--- src/rtl/facc_pkg.sv ---
// facc_pkg: FSM encodings, binary32 field constants and a leading-zero helper
// shared by the facc accumulator and its fadd datapath.
`default_nettype none

package facc_pkg;

  localparam logic [1:0] FACC_IDLE = 2'd0;
  localparam logic [1:0] FACC_ACC  = 2'd1;
  localparam logic [1:0] FACC_DONE = 2'd2;

  localparam int         FP_EXP_MSB  = 30;
  localparam int         FP_EXP_LSB  = 23;
  localparam logic [7:0] FP_EXP_ALL1 = 8'hFF;

  function automatic logic [4:0] clz27(input logic [26:0] v);
    logic [4:0] n;
    logic       found;
    n     = 5'd27;
    found = 1'b0;
    for (int i = 26; i >= 0; i--) begin
      if (!found && v[i]) begin
        n     = 5'(26 - i);
        found = 1'b1;
      end
    end
    return n;
  endfunction

endpackage

`default_nettype wire

--- src/rtl/facc_fadd.sv ---
// fadd: combinational binary32 adder, round-to-nearest-even, subnormal aware.
// Revision: 1.0
`default_nettype none

module fadd
  import facc_pkg::*;
(
  input  logic [31:0] a,
  input  logic [31:0] b,
  output logic [31:0] y
);

  logic [31:0] w_big, w_sml;
  logic [7:0]  w_eb, w_es, w_diff, w_shl;
  logic [4:0]  w_sh, w_lz;
  logic [49:0] w_sw;
  logic [26:0] w_al_big, w_al_sml, w_norm;
  logic [27:0] w_sum;
  logic [24:0] w_mr;
  logic [23:0] w_mant;
  logic [9:0]  w_en, w_ef;
  logic        w_sub, w_rup, w_sign;
  logic        w_nan_a, w_nan_b, w_inf_a, w_inf_b;

  always_comb begin
    // Order operands by magnitude so the aligned subtraction never goes negative.
    w_big    = (a[30:0] >= b[30:0]) ? a : b;
    w_sml    = (a[30:0] >= b[30:0]) ? b : a;
    w_eb     = (w_big[30:23] == 8'd0) ? 8'd1 : w_big[30:23];
    w_es     = (w_sml[30:23] == 8'd0) ? 8'd1 : w_sml[30:23];
    w_diff   = w_eb - w_es;
    w_sh     = (w_diff > 8'd26) ? 5'd26 : w_diff[4:0];
    w_sw     = {(w_sml[30:23] != 8'd0), w_sml[22:0], 26'd0} >> w_sh;
    w_al_sml = {w_sw[49:24], |w_sw[23:0]};
    w_al_big = {(w_big[30:23] != 8'd0), w_big[22:0], 3'd0};
    w_sub    = w_big[31] ^ w_sml[31];
    w_sum    = w_sub ? ({1'b0, w_al_big} - {1'b0, w_al_sml})
                     : ({1'b0, w_al_big} + {1'b0, w_al_sml});
    w_lz     = clz27(w_sum[26:0]);
    w_shl    = 8'd0;
    if (w_sum[27]) begin
      w_norm = {w_sum[27:2], w_sum[1] | w_sum[0]};
      w_en   = {2'b00, w_eb} + 10'd1;
    end else begin
      // Left shift stops at exponent 1 so tiny results land as subnormals.
      w_shl  = ({3'b000, w_lz} < w_eb) ? {3'b000, w_lz} : (w_eb - 8'd1);
      w_norm = w_sum[26:0] << w_shl;
      w_en   = {2'b00, w_eb} - {2'b00, w_shl};
    end
    w_rup = w_norm[2] & (w_norm[1] | w_norm[0] | w_norm[3]);
    w_mr  = {1'b0, w_norm[26:3]} + {24'd0, w_rup};
    if (w_mr[24]) begin
      w_mant = w_mr[24:1];
      w_ef   = w_en + 10'd1;
    end else begin
      w_mant = w_mr[23:0];
      w_ef   = w_en;
    end
    w_sign  = (w_sum == 28'd0) ? (~w_sub & w_big[31]) : w_big[31];
    w_nan_a = (a[30:23] == FP_EXP_ALL1) && (a[22:0] != 23'd0);
    w_nan_b = (b[30:23] == FP_EXP_ALL1) && (b[22:0] != 23'd0);
    w_inf_a = (a[30:23] == FP_EXP_ALL1) && (a[22:0] == 23'd0);
    w_inf_b = (b[30:23] == FP_EXP_ALL1) && (b[22:0] == 23'd0);

    if (w_nan_a || w_nan_b || (w_inf_a && w_inf_b && (a[31] ^ b[31])))
      y = 32'h7FC0_0000;
    else if (w_inf_a)
      y = a;
    else if (w_inf_b)
      y = b;
    else if (w_ef >= 10'd255)
      y = {w_sign, FP_EXP_ALL1, 23'd0};
    else
      y = {w_sign, (w_mant[23] ? w_ef[7:0] : 8'd0), w_mant[22:0]};
  end

endmodule

`default_nettype wire

--- src/rtl/facc.sv ---
// facc: streaming binary32 packet accumulator around a combinational fadd.
// Optional sticky inf/NaN flag on out_inf when FACC_INF_FLAG_EN is defined. Revision: 1.0
`default_nettype none

module facc
  import facc_pkg::*;
#(
  parameter int CNT_W = 16
) (
  input  logic             clk,
  input  logic             rst,
  input  logic             in_valid,
  output logic             in_ready,
  input  logic [31:0]      in_data,
  input  logic             in_last,
  output logic             out_valid,
  input  logic             out_ready,
  output logic [31:0]      out_data,
  output logic [CNT_W-1:0] out_count,
  output logic             out_inf
);

  localparam logic [CNT_W-1:0] c_CNT_MAX = '1;

  logic [1:0]       r_state, w_next;
  logic [31:0]      r_acc, w_sum, w_acc_d;
  logic [CNT_W-1:0] r_cnt, w_cnt_inc;
  logic             w_accept, w_result_hs;

  fadd u_fadd (
    .a (r_acc),
    .b (in_data),
    .y (w_sum)
  );

  assign w_accept    = in_valid && in_ready;
  assign w_result_hs = out_valid && out_ready;
  // First beat of a packet is loaded as-is rather than added to zero.
  assign w_acc_d     = (r_state == FACC_IDLE) ? in_data : w_sum;
  assign w_cnt_inc   = (r_cnt == c_CNT_MAX) ? r_cnt : r_cnt + CNT_W'(1);

  always_ff @(posedge clk or posedge rst) begin
    if (rst) r_state <= FACC_IDLE;
    else     r_state <= w_next;
  end

  always_comb begin
    w_next = r_state;
    case (r_state)
      FACC_IDLE: if (w_accept) w_next = in_last ? FACC_DONE : FACC_ACC;
      FACC_ACC:  if (w_accept && in_last) w_next = FACC_DONE;
      FACC_DONE: if (out_ready) w_next = FACC_IDLE;
      default:   w_next = FACC_IDLE;
    endcase
  end

  always_comb begin
    in_ready  = (r_state != FACC_DONE);
    out_valid = (r_state == FACC_DONE);
  end

  always_ff @(posedge clk or posedge rst) begin
    if (rst) begin
      r_acc <= 32'd0;
      r_cnt <= '0;
    end else if (w_accept) begin
      r_acc <= w_acc_d;
      r_cnt <= (r_state == FACC_IDLE) ? CNT_W'(1) : w_cnt_inc;
    end else if (w_result_hs) begin
      r_acc <= 32'd0;
      r_cnt <= '0;
    end
  end

  assign out_data  = r_acc;
  assign out_count = r_cnt;

`ifdef FACC_INF_FLAG_EN
  logic r_inf;

  always_ff @(posedge clk or posedge rst) begin
    if (rst)
      r_inf <= 1'b0;
    else if (w_result_hs)
      r_inf <= 1'b0;
    else if (w_accept && (w_acc_d[FP_EXP_MSB:FP_EXP_LSB] == FP_EXP_ALL1))
      r_inf <= 1'b1;
  end

  assign out_inf = r_inf;
`else
  assign out_inf = 1'b0;
`endif

endmodule

`default_nettype wire

--- config.mk ---
export PLATFORM = ihp-sg13g2
export DESIGN_NAME = facc
export DESIGN_NICKNAME = d
export VERILOG_FILES = /design/src/rtl/facc_pkg.sv /design/src/rtl/facc_fadd.sv /design/src/rtl/facc.sv
export SDC_FILE = /design/constraint.sdc
export NUM_CORES = 1
export LEC_CHECK = 0
export BUFFER_PORTS_ARGS = -buffer_cell sg13g2_buf_2
export CORE_AREA = 18 18 273 276
export CTS_CLUSTER_SIZE = 4
export DETAILED_ROUTE_END_ITERATION = 6
export DIE_AREA = 0 0 291 294
export HOLD_SLACK_MARGIN = 0.05
export PLACE_DENSITY = 0.7
export SYNTH_ARGS = -nofsm -noshare
export SYNTH_HDL_FRONTEND = slang
export SYNTH_SLANG_ARGS = --single-unit
--- constraint.sdc ---
create_clock -name clk -period 7 [get_ports clk]
set_clock_uncertainty 0.2 [all_clocks]
set_input_delay 0.7 -clock clk [delete_from_list [all_inputs] [get_ports clk]]
set_output_delay 0.7 -clock clk [all_outputs]
set_load 0.02 [all_outputs]
# Word-level counts from Yosys, hierarchy flattened
# Index checks and enable logic that the tools add are counted.
[word_totals]
ff_bits = 50
inputBits = 37
output_inout_bits = 51
word_cells = 197
[classes]
addsub = 9
magnitude_cmp = 4
n_eq_ne = 11
n_shift = 2
n_mux = 82
bitwise_logic = 8
reduce_logical = 78
[op_table]
columns = ["op", "count"]
rows = [
  ["32-bit two-way mux", 8],
  ["5-bit two-way mux", 28],
  ["16-bit two-way mux", 4],
  ["50-bit by 5-bit >> shifter with 50-bit output", 1],
  ["23-bit zero test", 2],
  ["23-bit nonzero test", 2],
  ["1-bit logical AND", 35],
  ["8-bit two-way mux", 4],
  ["31-bit greater-or-equal comparator", 1],
  ["31-bit two-way mux", 1],
  ["27-bit by 27-bit adder with 28-bit output", 1],
  ["28-bit zero test", 1],
  ["28-bit two-way mux", 1],
  ["27-bit by 27-bit subtractor with 28-bit output", 1],
  ["1-bit two-way mux", 27],
  ["27-bit two-way mux", 1],
  ["27-bit by 8-bit left shift with 27-bit output", 1],
  ["1-bit zero test", 26],
  ["24-bit by 1-bit adder with 25-bit output", 1],
  ["24-bit two-way mux", 1],
  ["24-bit OR reduction", 1],
  ["10-bit two-way mux", 2],
  ["16-bit by 1-bit adder with 16-bit output (second input constant)", 1],
  ["16-bit == test (second input constant)", 1],
  ["28 further kinds", 42],
]

# Logic depth before layout (Yosys ltp)
# Gate-level depths: netlist (run 1).
[logic_depth]
word_depth = 106
ltp_mapped = 65
mapped_depth_nobuf = 36

# Modules after synthesis
# From an unflattened synthesis (run 1), not the netlist that was laid out.
[hier_totals]
cells_unflattened = 2968
area_unflattened_um2 = 32590.0
[modules_own_cells]
columns = ["module", "n_inst", "cells_each", "area_each_um2", "seq_area_each_um2"]
rows = [
  ["fadd", 1, 2671, 27976.7, 0.0],
  ["facc", 1, 297, 4613.2, 2449.4],
]

# Least setup slack after synthesis (run 1)
# OpenSTA, ideal clock, no wires.
[synth_path]
kind = "input to register"
startpoint = "input port in_data[27]"
endpoint = "register r_acc[0] (netlist: out_data[0])"
setup_time_ns = 0.122
t_arrival_ns = 7.123
slack_ns = -0.445
stages = 59
path_buffers = 23
cell_sequence = "buf_16 xnor2_1 nand4_1 nand3b_1 buf_2 nor4_2 o21ai_1 buf_4 and3_1 buf_2 or4_1 buf_8 a221oi_1 buf_4 or2_1 buf_4 a22oi_1 buf_4 [23 not listed] a22oi_1 buf_8 buf_8 mux2_2 mux4_1 nor2_1 a22oi_1 or3_1 buf_4 nor4_2 nand4_1 nand2_1 a221oi_1 buf_4 nand2_2 buf_8 buf_8 o21ai_1"
[synth_via]
elab_chain_len = 106
elab_cells_between_ends = 155
classes_between = "8 x add/sub; 4 x order compare; 2 x eq/ne; 2 x shift; 70 x mux; 5 x bitwise; 64 x reduce/logical"
[synth_rtl]
columns = ["element", "line", "source"]
rows = [
  ["start, declared", "facc.sv:14", "input logic [31:0] in_data,"],
  ["31-bit greater-or-equal comparator", "facc_fadd.sv:27, facc_fadd.sv:28", ""],
  ["32-bit two-way mux, on equally long branches", "facc_fadd.sv:27, facc_fadd.sv:28", ""],
  ["8-bit zero test, on equally long branches", "facc_fadd.sv:29, facc_fadd.sv:30", ""],
  ["8-bit two-way mux, on equally long branches", "facc_fadd.sv:29, facc_fadd.sv:30", ""],
  ["8-bit subtractor", "facc_fadd.sv:31", "w_diff = w_eb - w_es;"],
  ["8-bit by 5-bit > comparator with 1-bit output", "facc_fadd.sv:32", "w_sh = (w_diff > 8'd26) ? 5'd26 : w_diff[4:0];"],
  ["5-bit two-way mux", "facc_fadd.sv:32", ""],
  ["50-bit by 5-bit >> shifter with 50-bit output", "facc_fadd.sv:33", "w_sw = {(w_sml[30:23] != 8'd0), w_sml[22:0], 26'd0} >> w_sh;"],
  ["[90 not listed]", "--", ""],
  ["10-bit two-way mux", "facc_fadd.sv:52", "if (w_mr[24]) begin"],
  ["10-bit by 8-bit greater-or-equal comparator with 1-bit output", "facc_fadd.sv:71", "else if (w_ef >= 10'd255)"],
  ["31-bit two-way mux", "facc_fadd.sv:71", ""],
  ["32-bit two-way mux", "facc_fadd.sv:69", "else if (w_inf_b)"],
  ["32-bit two-way mux", "facc_fadd.sv:67", "else if (w_inf_a)"],
  ["32-bit two-way mux", "facc_fadd.sv:65", "if (w_nan_a || w_nan_b || (w_inf_a && w_inf_b && (a[31] ^ b[31])))"],
  ["32-bit two-way mux", "facc.sv:39", "assign w_acc_d = (r_state == FACC_IDLE) ? in_data : w_sum;"],
  ["32-bit two-way mux", "facc.sv:66", "end else if (w_accept) begin"],
  ["end signal, assigned", "facc.sv:67", "r_acc <= w_acc_d;"],
  ["end, declared", "facc.sv:26", "logic [31:0] r_acc, w_sum, w_acc_d;"],
]
# Parallel ways exist; a longest one is shown, timed or not. The select of a mux whose other input is x is not followed.
# A chain may end at the register's enable or synchronous reset.

# Worst setup path after layout (run 1)
[layout_path]
startpoint = "input port in_data[7]"
endpoint = "register r_acc[15] (netlist: out_data[15])"
# Same word-level chain as after synthesis.

==> results.cfg, run 1 <==
[layout]
final_area_sq_um = 39600
nets = 3959
drive_above_1_share_pct = 12.48
areaGrowthSynthToFinish_pct = 23.37
diodes = 0

[synth]
syn_area_sq_um = 32100
syn_inst = 2821
synth_area_per_cell_sq_um = 11.38
synth_ff_type = dfrbpq_1
ys_seq_area_share_pct = 7.631
yosys_warnings = 1
syn_nets = 2858
yosysUniqueCellTypes = 45
ys_ff_latch = 50

[route]
drtAntennaViolNets = 0
via_per_inst = 6.988
detail_route.first_pass.iterations = 5
wl_per_cell_um = 29.65
routed_wl_um = 116400
drt_iter0_markers = 3454
drc = 0
num_vias = 27430

[clock_tree]
cts_hold_buf = 0
clock-root-buffer = buf_8
cts_sinks = 50
htree_num_levels = 3
cts_buffer_depth = 2
cts_tree = built
cts_inserted_buffers = 9
clkTransAtPathRegs_ns = 0.03
insertion_delay_ns = 0.18

[sta]
setup-violations-final = 31
max_freq_mhz = 123.6
drv_fanout = 0
slew_viol_final = 0
max_slew.worst_pin.slew_ns = 0.5678
finalCritPeriodShare_pct = 115.6
finalHoldViolations = 0
worst_slack_ns = -1.090
slew_headroom_pct = 77.35
period_minus_slack_ns = 8.090
rsz0062_at_grt = true

[worst_setup_path]
worst_ep_required_time_ns = 6.85
start_kind = input port
cp.arrival_ns = 7.94
worstPathMaxFanout = 8
slowest_delay_ns = 0.25
crit_path_top_delay_cell = or4_1
crit_path_frequent_cell = buf_1
path_class = in2reg
critPathCaptureType = flip-flop

[placement]
portBuffers = 86
place_congestion = 0.6862
dpl-instance-area_sq_um = 37020
post-dp-hpwl_um = 95610

[die]
tap_cells = 0
rows = 68
die_w_um = 291
core_area_sq_um = 65390
die_y_um = 294
start_util_pct = 49.09
ios = 88
dieArea_sq_um = 85550

[run]
cap_violations = 0

[global_routing]
metal3_usage_pct = 24.82
busiest_layer = Metal2
grt-ovfl-total = 0
grt_pass1_wl_um = 169600
grt_pass1_vias = 24380
grt.total_usage_pct = 16.81
antenna_found_initial = 0
grt_max_degree = 9
metal2_usage_pct = 39.73
grt.metal4_usage_pct = 4.521

[worst_hold_path]
hp-class = reg2reg

[status]
outcome = complete, but fails checks
violations = setup timing
[layout by cell type (no fill, tap or decap), types with 3 or more instances in the layout]
master	netlist	final
nand2_1	246	235
buf_8	49	47
nor2b_1	26	25
nand3b_1	19	19
or3_1	34	34
mux2_1	99	93
and3_1	49	47
mux2_2	4	10
mux4_1	3	3
and4_2	0	4
and3_2	1	3
a21o_1	137	135
dfrbpq_1	50	50
inv_1	92	98
nor4_1	60	46
a21o_2	2	4
buf_1	122	1194
buf_4	191	32
or4_1	22	22
a22oi_1	81	81
nor2_1	217	203
nand2b_1	67	67
nor2_2	4	18
or2_1	39	38
xor2_1	26	26
nand2_2	9	20
a221oi_1	126	126
and2_2	1	8
a21oi_2	6	16
a21oi_1	195	185
nand4_1	70	70
nor3_1	94	80
nor3_2	5	19
buf_2	84	279
xnor2_1	61	61
o21ai_1	248	248
nand3_1	117	117
and2_1	108	101
and4_1	35	31
nor4_2	10	24
[layout make-up]
| class | instances | area, sq um |
|---|---|---|
| fillers | 3527 | 25790 |
| multi-input cells | 2222 | 23750 |
| repair buffers | 1545 | 12650 |
| flip-flops and latches | 50 | 2449 |
| inverters | 93 | 508.0 |
| clock buffers | 9 | 212.3 |
| clock inverters | 6 | 32.66 |
| tie cells | 1 | 7.258 |
[final timing paths]
| path | cells after the start | endpoint | slack, ns | start |
|---|---|---|---|---|
| setup reg to reg | 54 | out_data[15] | -0.81 | out_data[9] |
| min in group asynchronous | 2 | out_count[3] | 0.68 | rst |
| hold / removal | 1 | out_count[10] | 0.11 | out_count[10] |
| max in group asynchronous | 5 | out_data[3] | 5.15 | rst |
| setup / recovery | 54 | out_data[15] | -1.09 | in_data[7] |
| hold reg to reg | 1 | out_count[10] | 0.11 | out_count[10] |
[timing repair]
item | CTS | global route
setup buffers | 122 | 83
setup endpoints to repair | 31 | 31
resized for setup | 86 | 77
endpoints found under the hold margin | 0 | 0
pin swaps | 106 | 164
[metrics by stage]
step | worst slack [ns] | util, % | TNS [ns] | hold WS [ns] | std cells
final | -1.090 | 60.57 | -32.28 | 0.1096 | 3926
after global routing | -1.402 | 60.57 | -42.05 | 0.1357 | 3926
after CTS | -0.5894 | 59.11 | -17.27 | 0.1093 | 3850
after detailed placement | -1.150 | 56.61 | -34.43 | 0.09998 | 3714
after global placement | -0.9244 | 56.61 | -26.86 | 0.09642 | 3714
after floorplan | -0.3206 | - | -9.067 | 0.1313 | 2821
[sequential cells by signal, summed over array words and instances (netlist names)]
name,flops
out_data,32
out_count,16
r_state,2
[critical path, delay by kind of cell]
family | cells | cell delay [ns]
compound gates | 13 | 1.91
mux | 1 | 0.13
xor+xnor | 2 | 0.44
buf+inv | 21 | 2.25
simple gates | 17 | 2.50
[cell usage after synthesis (19+ instances only)]
| cell | count | area (sq um) |
|---|---|---|
| o21ai_1 | 248 | 2250 |
| nand2_1 | 246 | 1785 |
| nor2_1 | 217 | 1575 |
| a21oi_1 | 195 | 1769 |
| buf_4 | 191 | 2772 |
| a21o_1 | 137 | 1740 |
| a221oi_1 | 126 | 1829 |
| buf_1 | 122 | 885.4 |
| nand3_1 | 117 | 1061 |
| and2_1 | 108 | 979.8 |
| mux2_1 | 99 | 1796 |
| nor3_1 | 94 | 852.8 |
| inv_1 | 92 | 500.8 |
| buf_2 | 84 | 762.0 |
| a22oi_1 | 81 | 878.7 |
| nand4_1 | 70 | 762.0 |
| nand2b_1 | 67 | 607.8 |
| xnor2_1 | 61 | 885.4 |
| nor4_1 | 60 | 653.2 |
| dfrbpq_1 | 50 | 2449 |
| and3_1 | 49 | 622.3 |
| buf_8 | 49 | 1156 |
| or2_1 | 39 | 353.8 |
| and4_1 | 35 | 508.0 |
| or3_1 | 34 | 431.8 |
| nor2b_1 | 26 | 235.9 |
| xor2_1 | 26 | 377.4 |
| or4_1 | 22 | 319.3 |
| nand3b_1 | 19 | 241.3 |
[kinds of logic (layout without fill, tap and decap cells)]
family | Yosys count | after routing | synth area share, %
buf+inv | 548 | 1653 | 19.74
xor+xnor | 87 | 87 | 3.934
simple gates | 1234 | 1234 | 35.73
other cells | 1 | 1 | 0.02261
mux | 106 | 106 | 6.201
flops | 50 | 50 | 7.631
compound gates | 795 | 795 | 26.74
[layer usage]
metal   wire length, um  up-vias
Metal1                -    12210
Metal2            45650    12130
Metal3            47190     2936
Metal4            22130      164
Metal5             1444        -
Power of run 1 is left out: the tool's default activity adds up to more than one toggle a clock period on the data nets, which glitch-free logic cannot reach.
==> run 2: changes to the inputs <==
- BUFFER_PORTS_ARGS: -buffer_cell sg13g2_buf_2 -> -buffer_cell sg13g2_buf_4
==> run 2 against run 1 <==
Effect of this change: via count is 1.6% higher; utilization is 1.6 points higher; die area unchanged; the flow still finishes with violations (setup timing); critical endpoint is now out_data[23].
==> results.cfg, run 2 (synthesis results as in run 1) <==
[route]
routed_wl_um = 116600
drtAntennaViolNets = 0
wl_per_cell_um = 29.36
detail_route.first_pass.iterations = 6
drc = 0
num_vias = 27870
via_per_inst = 7.021
drt_iter0_markers = 3306

[layout]
nets = 4003
layout_common_cells = buf_1 (1252), o21ai_1 (248), nand2_1 (238)
largest_reg_flops = 32
drive_above_1_share_pct = 12.24
areaGrowthSynthToFinish_pct = 26.53
diodes = 0
fin_cells = 3970
mostFrequentLayoutCell = buf_1
fillers = 3496

[sta]
setup-violations-final = 31
period_minus_slack_ns = 8.306
rsz0062_at_grt = true
drv_fanout = 0
max_freq_mhz = 120.4
worst_slack_ns = -1.306
slew_viol_final = 0
fin_setup_tns_ns = -39.28
slew_headroom_pct = 81.44
finalHoldViolations = 0
max_slew.worst_pin.slew_ns = 0.4653
finalCritPeriodShare_pct = 118.7

[worst_setup_path]
slowest_delay_ns = 0.29
crit_path_top_delay_cell = or4_1
critPathCaptureType = flip-flop
worst_ep_required_time_ns = 6.86
start_kind = input port
cp-startpoint = in_data[10]
r2r_cells = 52
reg2reg_slack_ns = -0.99
critPathCapture = out_data[23]
r2r-start = out_data[10]
r2r_end = out_data[23]
crit_path_frequent_cell = a221oi_1
worstPathMaxFanout = 7
cp.arrival_ns = 8.16
path_class = in2reg

[clock_tree]
cts_tree = built
cts_hold_buf = 0
insertion_delay_ns = 0.17
clock-root-buffer = buf_8
cts_buffer_depth = 2
cts_inserted_buffers = 9
htree_num_levels = 3
clkTransAtPathRegs_ns = 0.03
cts_sinks = 50

[global_routing]
grt_max_degree = 9
grt_pass1_vias = 24550
grt_pass1_wl_um = 171500
grt-ovfl-total = 0
antenna_found_initial = 0
grt.total_usage_pct = 16.93

[die]
start_util_pct = 49.09
rows = 68
die_w_um = 291
ios = 88
dieArea_sq_um = 85550
die_y_um = 294
tap_cells = 0
core_area_sq_um = 65390

[placement]
post-dp-hpwl_um = 96600
portBuffers = 86
place_congestion = 0.6614
dp_cells = 3757

[worst_hold_path]
hp-class = reg2reg

[run]
cap_violations = 0

[status]
violations = setup timing
outcome = complete, but fails checks
run 2: worst min path at each step:
stage,from,endpoint,slack [ns],cells past startpoint
6_report,out_count[13],out_count[13],0.13,1
5_1_grt,out_count[9],out_count[9],0.15,1
4_1_cts,out_count[8],out_count[8],0.13,1
3_5_place_dp,out_count[8],out_count[8],0.12,1
3_3_place_gp,out_count[7],out_count[7],0.10,1
2_1_floorplan,out_count[14],out_count[14],0.13,2
run 2: worst max-delay path, delay by kind of cell:
family                 cells  cell delay (ns)
and+or+nand+nor           11             1.68
muxes                      2             0.34
AOI/OAI and AO/OA         23             3.55
buffers and inverters     17             1.89
run 2: cell type report:
type	instances	area [sq um]	share of cell area (%)
multi-input combinational	2222	23800	58.60
timing repair buffer	1589	13610	33.50
sequential	50	2449	6.030
inverter	93	508.0	1.251
clock buffer	9	212.3	0.5226
clock inverter	6	32.66	0.08040
tie	1	7.258	0.01787
run 2: per-stage QoR:
stage                     worst slack, ns  cell area (sq um)  hold WS [ns]  utilization [%]
after global routing               -1.596              40620        0.1508            62.12
final                              -1.306              40620        0.1324            62.12
after detailed placement           -1.281              37990        0.1211            58.10
after CTS                         -0.7704              39740        0.1316            60.78
after global placement            -0.9685              37980        0.1034            58.09
after floorplan                   -0.3206              32230        0.1313                -
run 2: what timing repair did:
| item | in CTS | in global routing |
|---|---|---|
| setup buffers | 149 | 64 |
| resized for setup | 87 | 80 |
| endpoints found under the hold margin | 0 | 0 |
| endpoints found under the setup margin | 31 | 31 |
| pin swaps | 120 | 129 |
run 2: per-layer routing:
layer	part of all wire (%)	vias up	global-route usage, %	wire length (um)
Metal2	40	12310	41.02	46790
Metal3	40	3097	24.96	47190
Metal5	1.1	-	0.07212	1227
Metal4	18	165	3.871	21340
Metal1	-	12300	-	-
Power of run 2 is left out for the same reason.
==> run 3: changes to the inputs <==
- CORE_AREA: 18 18 273 276 -> 20 20 275 278
- DIE_AREA: 0 0 291 294 -> 0 0 295 298
- GPL_ROUTABILITY_DRIVEN: not set -> 0
==> run 3 against run 2 <==
Effect of this change: the flow still finishes with violations (setup timing); critical path type unchanged; sequential share of layout area hardly changed; critical endpoint is now out_data[16]; hold slack got worse by 0.016 ns; maximum frequency rose by 1.4%; setup slack better by 0.11 ns; design area hardly changed.
==> results.cfg, run 3 (synthesis results as in run 1) <==
[status]
outcome = complete, but fails checks
violations = setup timing

[worst_setup_path]
path_class = in2reg
start_kind = input port
worst_ep_required_time_ns = 6.82
crit_path_frequent_cell = buf_1
critPathCaptureType = flip-flop
worstPathMaxFanout = 8
cp.arrival_ns = 8.02
crit_path_top_delay_cell = and4_2
slowest_delay_ns = 0.27

[global_routing]
grt_max_degree = 9
grt_pass1_wl_um = 170900
busiest_layer = Metal2
antenna_found_initial = 0
grt_pass1_vias = 24740
metal3_usage_pct = 24.97
grt.metal4_usage_pct = 3.539
grt-ovfl-total = 0
grt.total_usage_pct = 16.45
metal2_usage_pct = 38.24

[layout]
final_area_sq_um = 40620
diodes = 0
drive_above_1_share_pct = 11.66
layout_common_cells = buf_1 (1279), o21ai_1 (248), nand2_1 (235)
areaGrowthSynthToFinish_pct = 26.52
mostFrequentLayoutCell = buf_1
largest_reg_flops = 32
fin_cells = 3989
nets = 4022

[die]
rows = 67
start_util_pct = 49.83
core_area_sq_um = 64430
ios = 88
tap_cells = 0
die_y_um = 298
die_w_um = 295
dieArea_sq_um = 87910

[placement]
post-dp-hpwl_um = 96240
dpl-instance-area_sq_um = 37710
pre_cts_ws_ns = -1.064
portBuffers = 86
dp_cells = 3744

[clock_tree]
htree_num_levels = 3
clock-root-buffer = buf_8
cts_tree = built
cts_hold_buf = 0
cts_buffer_depth = 2
cts_inserted_buffers = 9
insertion_delay_ns = 0.18
cts_sinks = 50
clkTransAtPathRegs_ns = 0.03

[route]
drc = 0
drt_iter0_markers = 3197
drtAntennaViolNets = 0
routed_wl_um = 119300
wl_per_cell_um = 29.91
num_vias = 28060
via_per_inst = 7.035
detail_route.first_pass.iterations = 5

[sta]
max_freq_mhz = 122.0
rsz0062_at_grt = true
drv_fanout = 0
finalHoldViolations = 0
slew_headroom_pct = 77.62
finalCritPeriodShare_pct = 117.1
slew_viol_final = 0
period_minus_slack_ns = 8.194
worst_slack_ns = -1.194
fin_setup_tns_ns = -35.05
setup-violations-final = 31
max_slew.worst_pin.slew_ns = 0.5611

[worst_hold_path]
hp-class = reg2reg

[run]
cap_violations = 0
==> run 3: changes by cell type in the layout (fill, tap and decap cells not counted), moves of 5 or more <==
cell     change
nor4_1       +5
buf_4       -12
nor4_2       -5
buf_1       +27
buf_2        +5
a21oi_1     +10
a21oi_2     -10
==> run 3: per-stage QoR <==
step	utilization, %	hold WS (ns)
final	63.04	0.1168
after global routing	63.04	0.1404
after CTS	61.25	0.1231
after detailed placement	58.52	0.1090
after global placement	58.52	0.09975
after floorplan	-	0.1313
==> run 3: per-layer routing <==
metal	part of all wire [%]	routed length (um)
Metal5	1.8	2138
Metal4	18	21260
Metal3	41	48390
Metal2	40	47520
==> run 3: final cells by class <==
cell class,instances,area (sq um)
sequential,50,2449
timing repair buffer,1608,13720
fill,3427,23810
tie,1,7.258
clock inverter,6,32.66
inverter,93,515.3
multi-input combinational,2222,23690
clock buffer,9,212.3
==> run 3: what timing repair did <==
| action | 4_1_cts | 5_1_grt |
|---|---|---|
| endpoints found under the setup margin | 31 | 31 |
| cloned | 0 | 0 |
| endpoints found under the hold margin | 0 | 0 |
| resized for setup | 88 | 83 |
| setup buffers | 144 | 94 |
| pin swaps | 108 | 142 |
==> run 3: final timing paths <==
check	start	endpoint	slack, ns	cells past startpoint
max	in_data[9]	out_data[16]	-1.19	56
min	out_count[9]	out_count[9]	0.12	1
max reg2reg	out_data[9]	out_data[16]	-0.87	55
min reg2reg	out_count[9]	out_count[9]	0.12	1
max in group asynchronous	rst	out_data[27]	5.03	6
min in group asynchronous	rst	r_state[1]	0.54	2
==> run 3: critical path, delay by kind of cell <==
family	cells	cell delay, ns
xor+xnor	1	0.11
buf+inv	20	2.13
compound gates	13	2.10
simple gates	17	2.15
mux	5	0.79
Power of run 3 is left out for the same reason.
